==> config.mk <==
export PLATFORM = ihp-sg13g2
export DESIGN_NAME = resilient_stage_ctrl
export DESIGN_NICKNAME = d
export VERILOG_FILES = /design/src/rtl/resilient_stage_ctrl.sv
export SDC_FILE = /design/constraint.sdc
export NUM_CORES = 1
export LEC_CHECK = 0
export ABC_AREA = 1
export BUFFER_PORTS_ARGS = -buffer_cell sg13g2_buf_4
export CAP_MARGIN = 20
export CORE_MARGIN = 20
export CORE_UTILIZATION = 59
export CTS_BUF_LIST = sg13g2_buf_8
export DETAILED_ROUTE_END_ITERATION = 16
export PLACE_DENSITY = 0.93
export SKIP_CTS_REPAIR_TIMING = 1
export SYNTH_ARGS = -nofsm -noshare
export SYNTH_HDL_FRONTEND = slang
export SYNTH_SLANG_ARGS = --single-unit
==> constraint.sdc <==
create_clock -name clk -period 2.6 [get_ports clk]
set_clock_uncertainty 0.2 [all_clocks]
set_input_delay 0.26 -clock clk [delete_from_list [all_inputs] [get_ports clk]]
set_output_delay 0.26 -clock clk [all_outputs]
set_load 0.02 [all_outputs]
==> src/rtl/resilient_stage_ctrl.sv <==
// Purpose : controller for one timing-resilient pipeline stage (capture, error sample, recover/retry, deliver).
// Latency : error-free token takes ERR_WIN+3 cycles from start to r_valid; each retry adds RECOV_CYC+1+ERR_WIN.
// Backpr. : a new token starts only when the output register is empty or draining (r_ready); l_ready is a 1-cycle accept pulse.
//
// Ports:
//   clk, rst                  clock, asynchronous active-high reset
//   l_valid, l_data, l_ready  left channel; l_ready pulses once when the token is consumed
//   r_valid, r_data, r_ready  right channel; r_valid/r_data registered
//   err, mode                 per-lane error flags (used only in the sample cycle), operating mode
//   cap_en, sample            datapath latch capture strobe, error-detector sample strobe
//   err_cnt, err_lane_last    saturating error count, err vector of the latest hit
//   err_fatal                 sticky flag: a token was delivered with an unresolved error
module resilient_stage_ctrl #(
  parameter int DW        = 16,
  parameter int N_ERR     = 4,
  parameter int ERR_WIN   = 2,
  parameter int RECOV_CYC = 2,
  parameter int MAX_RETRY = 3,
  parameter int CNT_W     = 16
) (
  input  logic             clk,
  input  logic             rst,
  input  logic             l_valid,
  input  logic [DW-1:0]    l_data,
  output logic             l_ready,
  output logic             r_valid,
  output logic [DW-1:0]    r_data,
  input  logic             r_ready,
  input  logic [N_ERR-1:0] err,
  input  logic [1:0]       mode,
  output logic             cap_en,
  output logic             sample,
  output logic [CNT_W-1:0] err_cnt,
  output logic [N_ERR-1:0] err_lane_last,
  output logic             err_fatal
);

  // Counter widths: each counter only has to hold its reload value (PARAM-1).
  localparam int WCNT_W  = (ERR_WIN > 1)   ? $clog2(ERR_WIN)       : 1;
  localparam int RCNT_W  = (RECOV_CYC > 1) ? $clog2(RECOV_CYC)     : 1;
  localparam int RETRY_W = $clog2(MAX_RETRY + 1);

  localparam logic [1:0] MODE_IGNORE = 2'b01;
  localparam logic [1:0] MODE_SAFE   = 2'b10;

  typedef enum logic [2:0] {
    IDLE = 3'd0,
    CAP  = 3'd1,
    WIN  = 3'd2,
    REC  = 3'd3,
    ACK  = 3'd4
  } state_t;

  state_t             state;
  logic [WCNT_W-1:0]  wcnt;
  logic [RCNT_W-1:0]  rcnt;
  logic [RETRY_W-1:0] retry;
  logic [DW-1:0]      data_reg;

  // Decision made in the sample cycle (WIN with wcnt==0). mode and err are
  // only looked at here, so changes elsewhere have no effect.
  logic start;
  logic hit;
  logic retry_left;
  logic do_recover;
  logic do_fatal;

  always_comb begin
    start      = l_valid && (!r_valid || r_ready);
    hit        = |err;
    retry_left = (retry < RETRY_W'(MAX_RETRY));
    do_recover = 1'b0;
    do_fatal   = 1'b0;
    if (mode == MODE_IGNORE) begin
      do_recover = 1'b0;
    end else if ((mode == MODE_SAFE) && (retry == '0)) begin
      // Safe mode always spends one recovery pass on the first capture.
      do_recover = 1'b1;
    end else begin
      do_recover = hit && retry_left;
      do_fatal   = hit && !retry_left;
    end
  end

  always_ff @(posedge clk or posedge rst) begin
    if (rst) begin
      state         <= IDLE;
      wcnt          <= '0;
      rcnt          <= '0;
      retry         <= '0;
      data_reg      <= '0;
      l_ready       <= 1'b0;
      r_valid       <= 1'b0;
      r_data        <= '0;
      cap_en        <= 1'b0;
      sample        <= 1'b0;
      err_cnt       <= '0;
      err_lane_last <= '0;
      err_fatal     <= 1'b0;
    end else begin
      // Strobes are registered: each is raised on the transition into the
      // cycle where it must be visible, and defaults low otherwise.
      cap_en  <= 1'b0;
      sample  <= 1'b0;
      l_ready <= 1'b0;

      // Right-channel drain; ACK below overrides in the same cycle.
      if (r_valid && r_ready) begin
        r_valid <= 1'b0;
      end

      unique case (state)
        IDLE: begin
          if (start) begin
            state  <= CAP;
            retry  <= '0;
            cap_en <= 1'b1;
          end
        end

        CAP: begin
          data_reg <= l_data;
          wcnt     <= WCNT_W'(ERR_WIN - 1);
          state    <= WIN;
          sample   <= (ERR_WIN == 1);
        end

        WIN: begin
          if (wcnt != '0) begin
            wcnt   <= wcnt - 1'b1;
            sample <= (wcnt == WCNT_W'(1));
          end else begin
            if (hit) begin
              if (err_cnt != {CNT_W{1'b1}}) begin
                err_cnt <= err_cnt + CNT_W'(1);
              end
              err_lane_last <= err;
            end
            if (do_fatal) begin
              err_fatal <= 1'b1;
            end
            if (do_recover) begin
              retry <= retry + 1'b1;
              rcnt  <= RCNT_W'(RECOV_CYC - 1);
              state <= REC;
            end else begin
              l_ready <= 1'b1;
              state   <= ACK;
            end
          end
        end

        REC: begin
          if (rcnt != '0) begin
            rcnt <= rcnt - 1'b1;
          end else begin
            // Recapture whatever the source now presents; it has had
            // RECOV_CYC cycles to settle.
            cap_en <= 1'b1;
            state  <= CAP;
          end
        end

        ACK: begin
          // Start condition guaranteed the output register is free here.
          r_data  <= data_reg;
          r_valid <= 1'b1;
          state   <= IDLE;
        end

        default: begin
          state <= IDLE;
        end
      endcase
    end
  end

endmodule
Word-level counts from Yosys, hierarchy flattened
Index checks and enable logic that the tools add are counted.
{"block": "word_totals", "out_inout_bits": 41, "regBits": 64, "elab_cells": 80}
{"block": "op_classes", "reduce_logical": 21, "n_eq_ne": 11, "add_sub_neg": 4, "muxes": 29, "n_lt_le_gt_ge": 1, "n_bitwise": 1}
{"operator": "$mux W1", "count": 17}
{"operator": "$add A16 B1 Y16 const B", "count": 1}
{"operator": "$ne A16 B16 Y1 const B", "count": 1}
{"operator": "$mux W3", "count": 4}
{"operator": "$pmux W3 S4", "count": 1}
{"operator": "$reduce_and A3 Y1", "count": 4}
{"operator": "$ne A2 B2 Y1 const B", "count": 4}
{"operator": "$reduce_and A4 Y1", "count": 2}
{"operator": "$reduce_bool A2 Y1", "count": 4}
{"operator": "$eq A3 B2 Y1 const B", "count": 2}
{"operator": "$mux W2", "count": 3}
{"operator": "$pmux W1 S2", "count": 3}
{"operator": "$logic_and A1 B1 Y1", "count": 5}
{"operator": "$pmux W2 S2", "count": 1}
{"operator": "$reduce_or A4 Y1", "count": 1}
{"operator": "$eq A3 B1 Y1 const B", "count": 1}
{"operator": "$eq A3 B3 Y1 const B", "count": 1}
{"operator": "$logic_not A3 Y1", "count": 1}
{"operator": "$add A2 B1 Y2 const B", "count": 1}
{"operator": "$eq A2 B1 Y1 const B", "count": 1}
{"operator": "$eq A2 B2 Y1 const B", "count": 1}
{"operator": "$logic_not A1 Y1", "count": 2}
{"operator": "$logic_not A2 Y1", "count": 1}
{"operator": "$lt A2 B2 Y1 const B", "count": 1}
{"operator": "other kinds (3)", "count": 4}

Logic depth before layout (Yosys ltp)
Gate-level depths: netlist of the first run.
{"block": "depth", "ltp_word": 7, "ltp_mapped": 11, "ltp_nobuf": 10}

Worst setup path before layout of the first run
Ideal clock, no wire load.
{"block": "synth_path", "kind": "register to register", "from": "register err_cnt[0]", "to": "register err_cnt[4]", "setup_slack_ns": 0.840, "arrival_time_ns": 1.432, "stages_incl_launch_ff": 12, "period_less_slack_ns": 1.760, "setup_time_ns": 0.127, "cell_sequence": "dfrbpq_1 -> nand2_2 -> nor3_2 -> nand3_1 -> nor3_2 -> nand3_1 -> nor2_1 -> nand3_1 -> nand2_2 -> buf_8 -> nand2_1 -> o21ai_1"}
{"block": "synth_between", "elab_chain_len": 2, "elab_cells_between_ends": 3, "cone_classes": "1 x add/sub; 1 x eq/ne; 1 x reduce/logical"}
{"item": "start: declaration", "line": "33", "source": "output logic [CNT_W-1:0] err_cnt,"}
{"item": "start signal: assignment", "line": "135", "source": "err_cnt <= err_cnt + CNT_W'(1);"}
{"item": "branches (longest 2 deep; another with $add A16 B1 Y16)"}
Several ways; the timed one is not identified.
A chain may end at the register's enable or synchronous reset.

Worst setup path in the final report of the first run
{"block": "layout_path", "from": "register err_cnt[0]", "to": "register err_cnt[2]"}
The elaborated chain is that of the path after synthesis.

==> results of run 1 <==
[routing by layer]
| metal | global-route usage [%] | vias up |
|---|---|---|
| Metal1 | - | 1163 |
| Metal2 | 20.06 | 940 |
| Metal3 | 11.27 | 36 |
| Metal4 | 0.02700 | 0 |
| Metal5 | 0 | - |
[power by group through the flow]
stage               Sequential, mW  Clock [mW]  Combinational (mW)
floorplan                     2.09           0               0.441
global placement              1.99           0               0.891
detailed placement            2.00           0               0.937
CTS                           2.00       0.732               0.949
global route                  2.02       0.766                1.05
finish                        1.99       0.723               0.946
[Yosys cell counts]
master     n
nor2_1    15
dfrbpq_1  64
nand2_2    2
and2_1     1
a21oi_1    8
buf_8      2
nand4_1    1
nor3_2     4
nand3_1    5
nor3_1     8
inv_1     39
nand3b_1   1
a21o_1     1
inv_2      1
a22oi_1    1
buf_1      6
o21ai_1   51
nand2b_1   6
xnor2_1    8
mux2_1     4
nand2_1   53
nor2b_1    2
[how the worst min path moves through the flow]
stage	end	slack (ps)	cells past startpoint
6_report	data_reg[13]	10	3
2_1_floorplan	data_reg[0]	80	2
4_1_cts	r_valid	-20	2
3_3_place_gp	err_fatal	80	1
5_1_grt	data_reg[10]	3	3
3_5_place_dp	r_data[13]	80	2
[cells by family (layout without fill, tap and decap cells)]
logic type | count (synthesis) | in the layout | share of synthesized area (%)
flip-flops | 64 | 64 | 62.75
buffers and inverters | 48 | 148 | 6.209
XOR/XNOR | 8 | 8 | 2.324
multiplexers | 4 | 4 | 1.452
AO/OA/AOI/OAI | 61 | 61 | 11.18
AND/OR/NAND/NOR | 98 | 98 | 16.09
[worst reg2reg max path: stages, from the launching register on]
cell and delay, ps:
dfrbpq_1 230, nand2_2 100, nor3_2 150, nand3_1 220
nor3_2 170, nand3_1 250, nor2_1 100, nand3_1 110
nand2_2 90, buf_2 120, buf_1 170, nand2_1 90
o21ai_1 50
[layout make-up]
class	instances	area, um2	area share, %
multi-input combinational	171	1551	23.92
timing repair buffer	91	1178	18.16
clock buffer	17	401.0	6.184
inverter	40	219.5	3.386
sequential	64	3135	48.35
==> qor.txt, run 1 <==
reg-to-reg endpoint: err_cnt[2]
Port Buffer Count: 66
CTS Buf Count: 17
Well Taps: 0
fin. max-slew vios: 0
Yosys top cell by area: dfrbpq_1
DP Wirelength: 7129 um
Seq/Total Area, Yosys: 62.75%
Metal2 wire length: 5393 um
placed cell area: 0.006018 mm2
Synth area leaders: dfrbpq_1 (63%), o21ai_1 (9.3%), nand2_1 (7.7%)
largest net degree at the start of global routing: 17
number of buffers and inverters on the critical path: 2
CP Cell Sequence: nand2_2 -> nor3_2 -> nand3_1 -> nor3_2 -> nand3_1 -> nor2_1 -> nand3_1 -> nand2_2 -> buf_2 -> buf_1 -> nand2_1 -> o21ai_1
initial antenna violation count: 0
Placed Cells: 362
Top Layer Used: Metal4
Hold Violations, Final: 0
Finished Cell Area: 0.006485 mm2
remaining routing DRC violations: 0
vias in the first global route: 2,155
Synth Register Bits: 64
Layout Nets: 411
pre-CTS WS: 468.1 ps
drt total wl: 9279 um
root buffer cell: buf_8
fill count: 293
CP Capture Type: register
failing checks: max-fanout violations
Layout area overhead: 29.77%
outcome: complete, but fails checks
CTS tree: done
gr ovfl total: 0
Final Wtd Congestion: 0.5188
r2r setup slk: 430 ps
final worst-path cycle share: 83.58%
I/O pins: 67
diode count: 0
Final setup viols: 0
Pleak: 151.4 nW
Initial Utilization: 62.69%
Slew headroom: 81.21%
Worst-Margin Slew: 471.1 ps
DR WL Metal4: 189 um
Switching Share: 24.95%
Vias/cell: 5.585
clock tree buffer depth: 2
crit-path max cell delay: 250 ps
commonest non-fill, non-tap cells in the layout: buf_4 (66), dfrbpq_1 (64), nand2_1 (53)
Req. time, crit path: 2490 ps
Worst path most repeated cell: nand3_1
Die Ht: 132.0 um
Net Count, Synth: 309
Syn Std Cell Area: 0.004997 mm2
minimum clock period: 2173 ps
Register-to-Register Path Depth: 12
final core occ: 81.36%
die width: 132.0 um
Final ANT Viol Nets: 0
P_int: 2.750 mW
drt pass-1 iters: 4
first-pass GRT wire length: 14,240 um
critical path launch point type: register
post-synth top area share: 62.75%
sw power: 0.9141 mW
clock sink count: 64
WHS: 11.39 ps
number of cell rows: 23
clock latency on the worst-skew pair: 220 ps
Placeable Area: 0.007971 mm2
share of cells above drive strength 1: 23.76%
combinational share of power: 25.8%
PwrDens: 565.0 mW/mm2
Total GRT Usage: 7.555%
hold path startpoint: l_data[13]
Metal3 Wirelength: 3697 um
library cells used by synthesis: 22
worst r2r src: err_cnt[0]
RSZ-0062 raised after global routing: no
Critical-path top delay cell: nand3_1
mean post-synth cell area: 17.66 um2
clock transition at the registers of the reported paths: 30 ps
Clock power frac: 19.7%
final worst setup slack: 426.9 ps
f_max: 0.4602 GHz
max-fanout violation count: 1
Crit Path Category: reg -> reg
CP arrival: 2060 ps
Cells after Synth: 283
commonest non-fill, non-tap cell in the layout: buf_4
delay-heaviest family, CP: simple AND/OR/NAND/NOR gates
Via Count: 2,139
setup_tns: 0 ps
die area: 0.01743 mm2
Max Cap Viol: 0
crit-path max FO: 8
Critical Path Stages: 12
final std cells w/o fill: 383
sequential power share: 54.4%
worst vdd ir: 5.980 mV
yosys synthesis warning count: 1
Wirelength per Cell: 24.23 um
initial DRC count: 176
crit path from: err_cnt[0]
Hold Crit Class: in -> reg
Tot Pwr: 3.664 mW
CP Capture Point: err_cnt[2]
H-Tree Depth: 4
(Power assumes the default switching activity.)
==> run 2, diff against run 1 <==
--- a/config.mk
+++ b/config.mk
@@ -9,10 +9,10 @@
 export BUFFER_PORTS_ARGS = -buffer_cell sg13g2_buf_4
 export CAP_MARGIN = 20
 export CORE_MARGIN = 20
-export CORE_UTILIZATION = 59
+export CORE_UTILIZATION = 50
 export CTS_BUF_LIST = sg13g2_buf_8
 export DETAILED_ROUTE_END_ITERATION = 16
-export PLACE_DENSITY = 0.93
+export PLACE_DENSITY = 0.84
 export SKIP_CTS_REPAIR_TIMING = 1
 export SYNTH_ARGS = -nofsm -noshare
 export SYNTH_HDL_FRONTEND = slang
==> constraint.sdc (replaced) <==
create_clock -name clk -period 1.8 [get_ports clk]
set_clock_uncertainty 0.2 [all_clocks]
set_input_delay 0.18 -clock clk [delete_from_list [all_inputs] [get_ports clk]]
set_output_delay 0.18 -clock clk [all_outputs]
set_load 0.02 [all_outputs]
==> run 2 against run 1 <==
The flow still finishes with violations (max-fanout violations); first-iteration DRC count down 20%; count of clock-buffer cells in the layout unchanged; combinational power up 51%; final cell count up 9.1%; die area up 12%; clock power up 48%; non-clock buffer count up 35; sequential power up 45%; setup slack worse by 360 ps; critical path depth down 1; critical endpoint is now err_cnt[14]; largest cell class unchanged.
==> qor.txt, run 2 (synthesized netlist as in run 1, its figures left out) <==
placed cell area: 0.006078 mm2 (was 0.006018 mm2)
Worst-Margin Slew: 471.4 ps (was 471.1 ps)
Final ANT Viol Nets: 0 (unchanged)
commonest non-fill, non-tap cells in the layout: buf_4 (68), dfrbpq_1 (61), nand2_1 (53) (was buf_4 (66), dfrbpq_1 (64), nand2_1 (53))
Hold Violations, Final: 0 (unchanged)
failing checks: max-fanout violations (unchanged)
Tot Pwr: 5.372 mW (was 3.664 mW)
die width: 140.0 um (was 132.0 um)
worst r2r src: err_cnt[1] (was err_cnt[0])
drt total wl: 9876 um (was 9279 um)
final std cells w/o fill: 418 (was 383)
PwrDens: 774.5 mW/mm2 (was 565.0 mW/mm2)
Hold Crit Class: in -> reg (unchanged)
crit-path max FO: 4 (was 8)
Layout area overhead: 38.82% (was 29.77%)
CP Cell Sequence: nand2_2 -> nor3_2 -> nand3_1 -> nor3_2 -> nand3_1 -> buf_2 -> nor3_2 -> nand3_1 -> buf_4 -> nand2_1 -> nor2b_1 (was nand2_2 -> nor3_2 -> nand3_1 -> nor3_2 -> nand3_1 -> nor2_1 -> nand3_1 -> nand2_2 -> buf_2 -> buf_1 -> nand2_1 -> o21ai_1)
Critical-path top delay cell: dfrbpq_2 (was nand3_1)
root buffer cell: buf_8 (unchanged)
Via Count: 2,316 (was 2,139)
Layout Nets: 446 (was 411)
Final setup viols: 0 (unchanged)
initial antenna violation count: 0 (unchanged)
f_max: 0.5785 GHz (was 0.4602 GHz)
DP Wirelength: 6906 um (was 7129 um)
CTS Buf Count: 17 (unchanged)
first-pass GRT wire length: 13,400 um (was 14,240 um)
minimum clock period: 1729 ps (was 2173 ps)
H-Tree Depth: 4 (unchanged)
drt pass-1 iters: 4 (unchanged)
Placed Cells: 369 (was 362)
clock sink count: 64 (unchanged)
die area: 0.01959 mm2 (was 0.01743 mm2)
outcome: complete, but fails checks (unchanged)
Crit Path Category: reg -> reg (unchanged)
fin. max-slew vios: 0 (unchanged)
final worst-path cycle share: 96.04% (was 83.58%)
I/O pins: 67 (unchanged)
Slew headroom: 81.20% (was 81.21%)
clock transition at the registers of the reported paths: 30 ps (about the same)
clock tree buffer depth: 2 (unchanged)
Initial Utilization: 53.22% (was 62.69%)
number of buffers and inverters on the critical path: 2 (unchanged)
vias in the first global route: 2,111 (was 2,155)
hold path startpoint: mode[0] (was l_data[13])
share of cells above drive strength 1: 24.16% (was 23.76%)
largest net degree at the start of global routing: 17 (unchanged)
CP Capture Type: register (unchanged)
Register-to-Register Path Depth: 11 (was 12)
Max Cap Viol: 0 (unchanged)
Port Buffer Count: 66 (unchanged)
gr ovfl total: 0 (unchanged)
hold path endpoint: err_fatal (was data_reg[13])
Die Ht: 140.0 um (was 132.0 um)
critical path launch point type: register (unchanged)
Hold Path Depth: 4 (was 3)
remaining routing DRC violations: 0 (unchanged)
clock latency on the worst-skew pair: 220 ps (about the same)
number of cell rows: 25 (was 23)
Placeable Area: 0.009390 mm2 (was 0.007971 mm2)
diode count: 0 (unchanged)
CP arrival: 1630 ps (was 2060 ps)
final worst setup slack: 71.27 ps (was 426.9 ps)
Total GRT Usage: 6.270% (was 7.555%)
Req. time, crit path: 1700 ps (was 2490 ps)
crit-path max cell delay: 210 ps (was 250 ps)
pre-CTS WS: 5.067 ps (was 468.1 ps)
worst vdd ir: 20.87 mV (was 5.980 mV)
initial DRC count: 141 (was 176)
Final Wtd Congestion: 0.5155 (was 0.5188)
r2r setup slk: 70 ps (was 430 ps)
Well Taps: 0 (unchanged)
Pleak: 214.4 nW (was 151.4 nW)
Finished Cell Area: 0.006936 mm2 (was 0.006485 mm2)
Wirelength per Cell: 23.63 um (was 24.23 um)
delay-heaviest family, CP: simple AND/OR/NAND/NOR gates (unchanged)
Vias/cell: 5.541 (was 5.585)
max-fanout violation count: 1 (unchanged)
commonest non-fill, non-tap cell in the layout: buf_4 (unchanged)
reg-to-reg endpoint: err_cnt[14] (was err_cnt[2])
CTS tree: done (unchanged)
==> run 2: where the power goes <==
group / internal [mW] / switching, mW
registers: 2.69 / 0.187
clock network: 0.685 / 0.383
logic: 0.649 / 0.779
total: 4.02 / 1.35
==> run 2: per-stage QoR <==
| stage | hold slack (ps) | utilization, % | TNS, ps |
|---|---|---|---|
| after floorplan | 53.82 | - | 0 |
| after global placement | 80.98 | 64.73 | 0 |
| after detailed placement | 84.35 | 64.73 | 0 |
| after CTS | -96.90 | 69.00 | -23.25 |
| after global routing | 41.04 | 73.87 | -144.9 |
| final | 42.10 | 73.87 | 0 |
==> run 2: routing by layer <==
layer,wire [um],share of wire (%),GRT usage (%),up-vias
Metal5,0,0,0,-
Metal3,3967,40,9.809,45
Metal2,5715,58,16.04,1033
Metal1,-,-,-,1238
Metal4,193,2.0,0,0
==> run 2: final cells by class <==
class | instances | area [um2]
Multi-Input combinational cell | 171 | 1559
Fill cell | 393 | 2453
Clock buffer | 17 | 401.0
Timing Repair Buffer | 126 | 1617
Inverter | 40 | 219.5
Sequential cell | 64 | 3141
==> run 2: worst max-delay path by stage <==
stage                          start          end  slack, ps  cells after the start
after floorplan           err_cnt[0]   err_cnt[4]         40                     11
after global placement    err_cnt[0]   err_cnt[1]        120                     11
after detailed placement  err_cnt[1]   err_cnt[1]          5                     11
after CTS                 err_cnt[0]   err_cnt[1]        -20                     11
after global routing      err_cnt[0]  err_cnt[14]        -50                     11
final                     err_cnt[1]  err_cnt[14]         70                     11
==> run 2: tightest hold or removal path: cells and delay by family <==
family | cells | cell delay (ps)
and+or+nand+nor | 3 | 180
buffers and inverters | 1 | 70
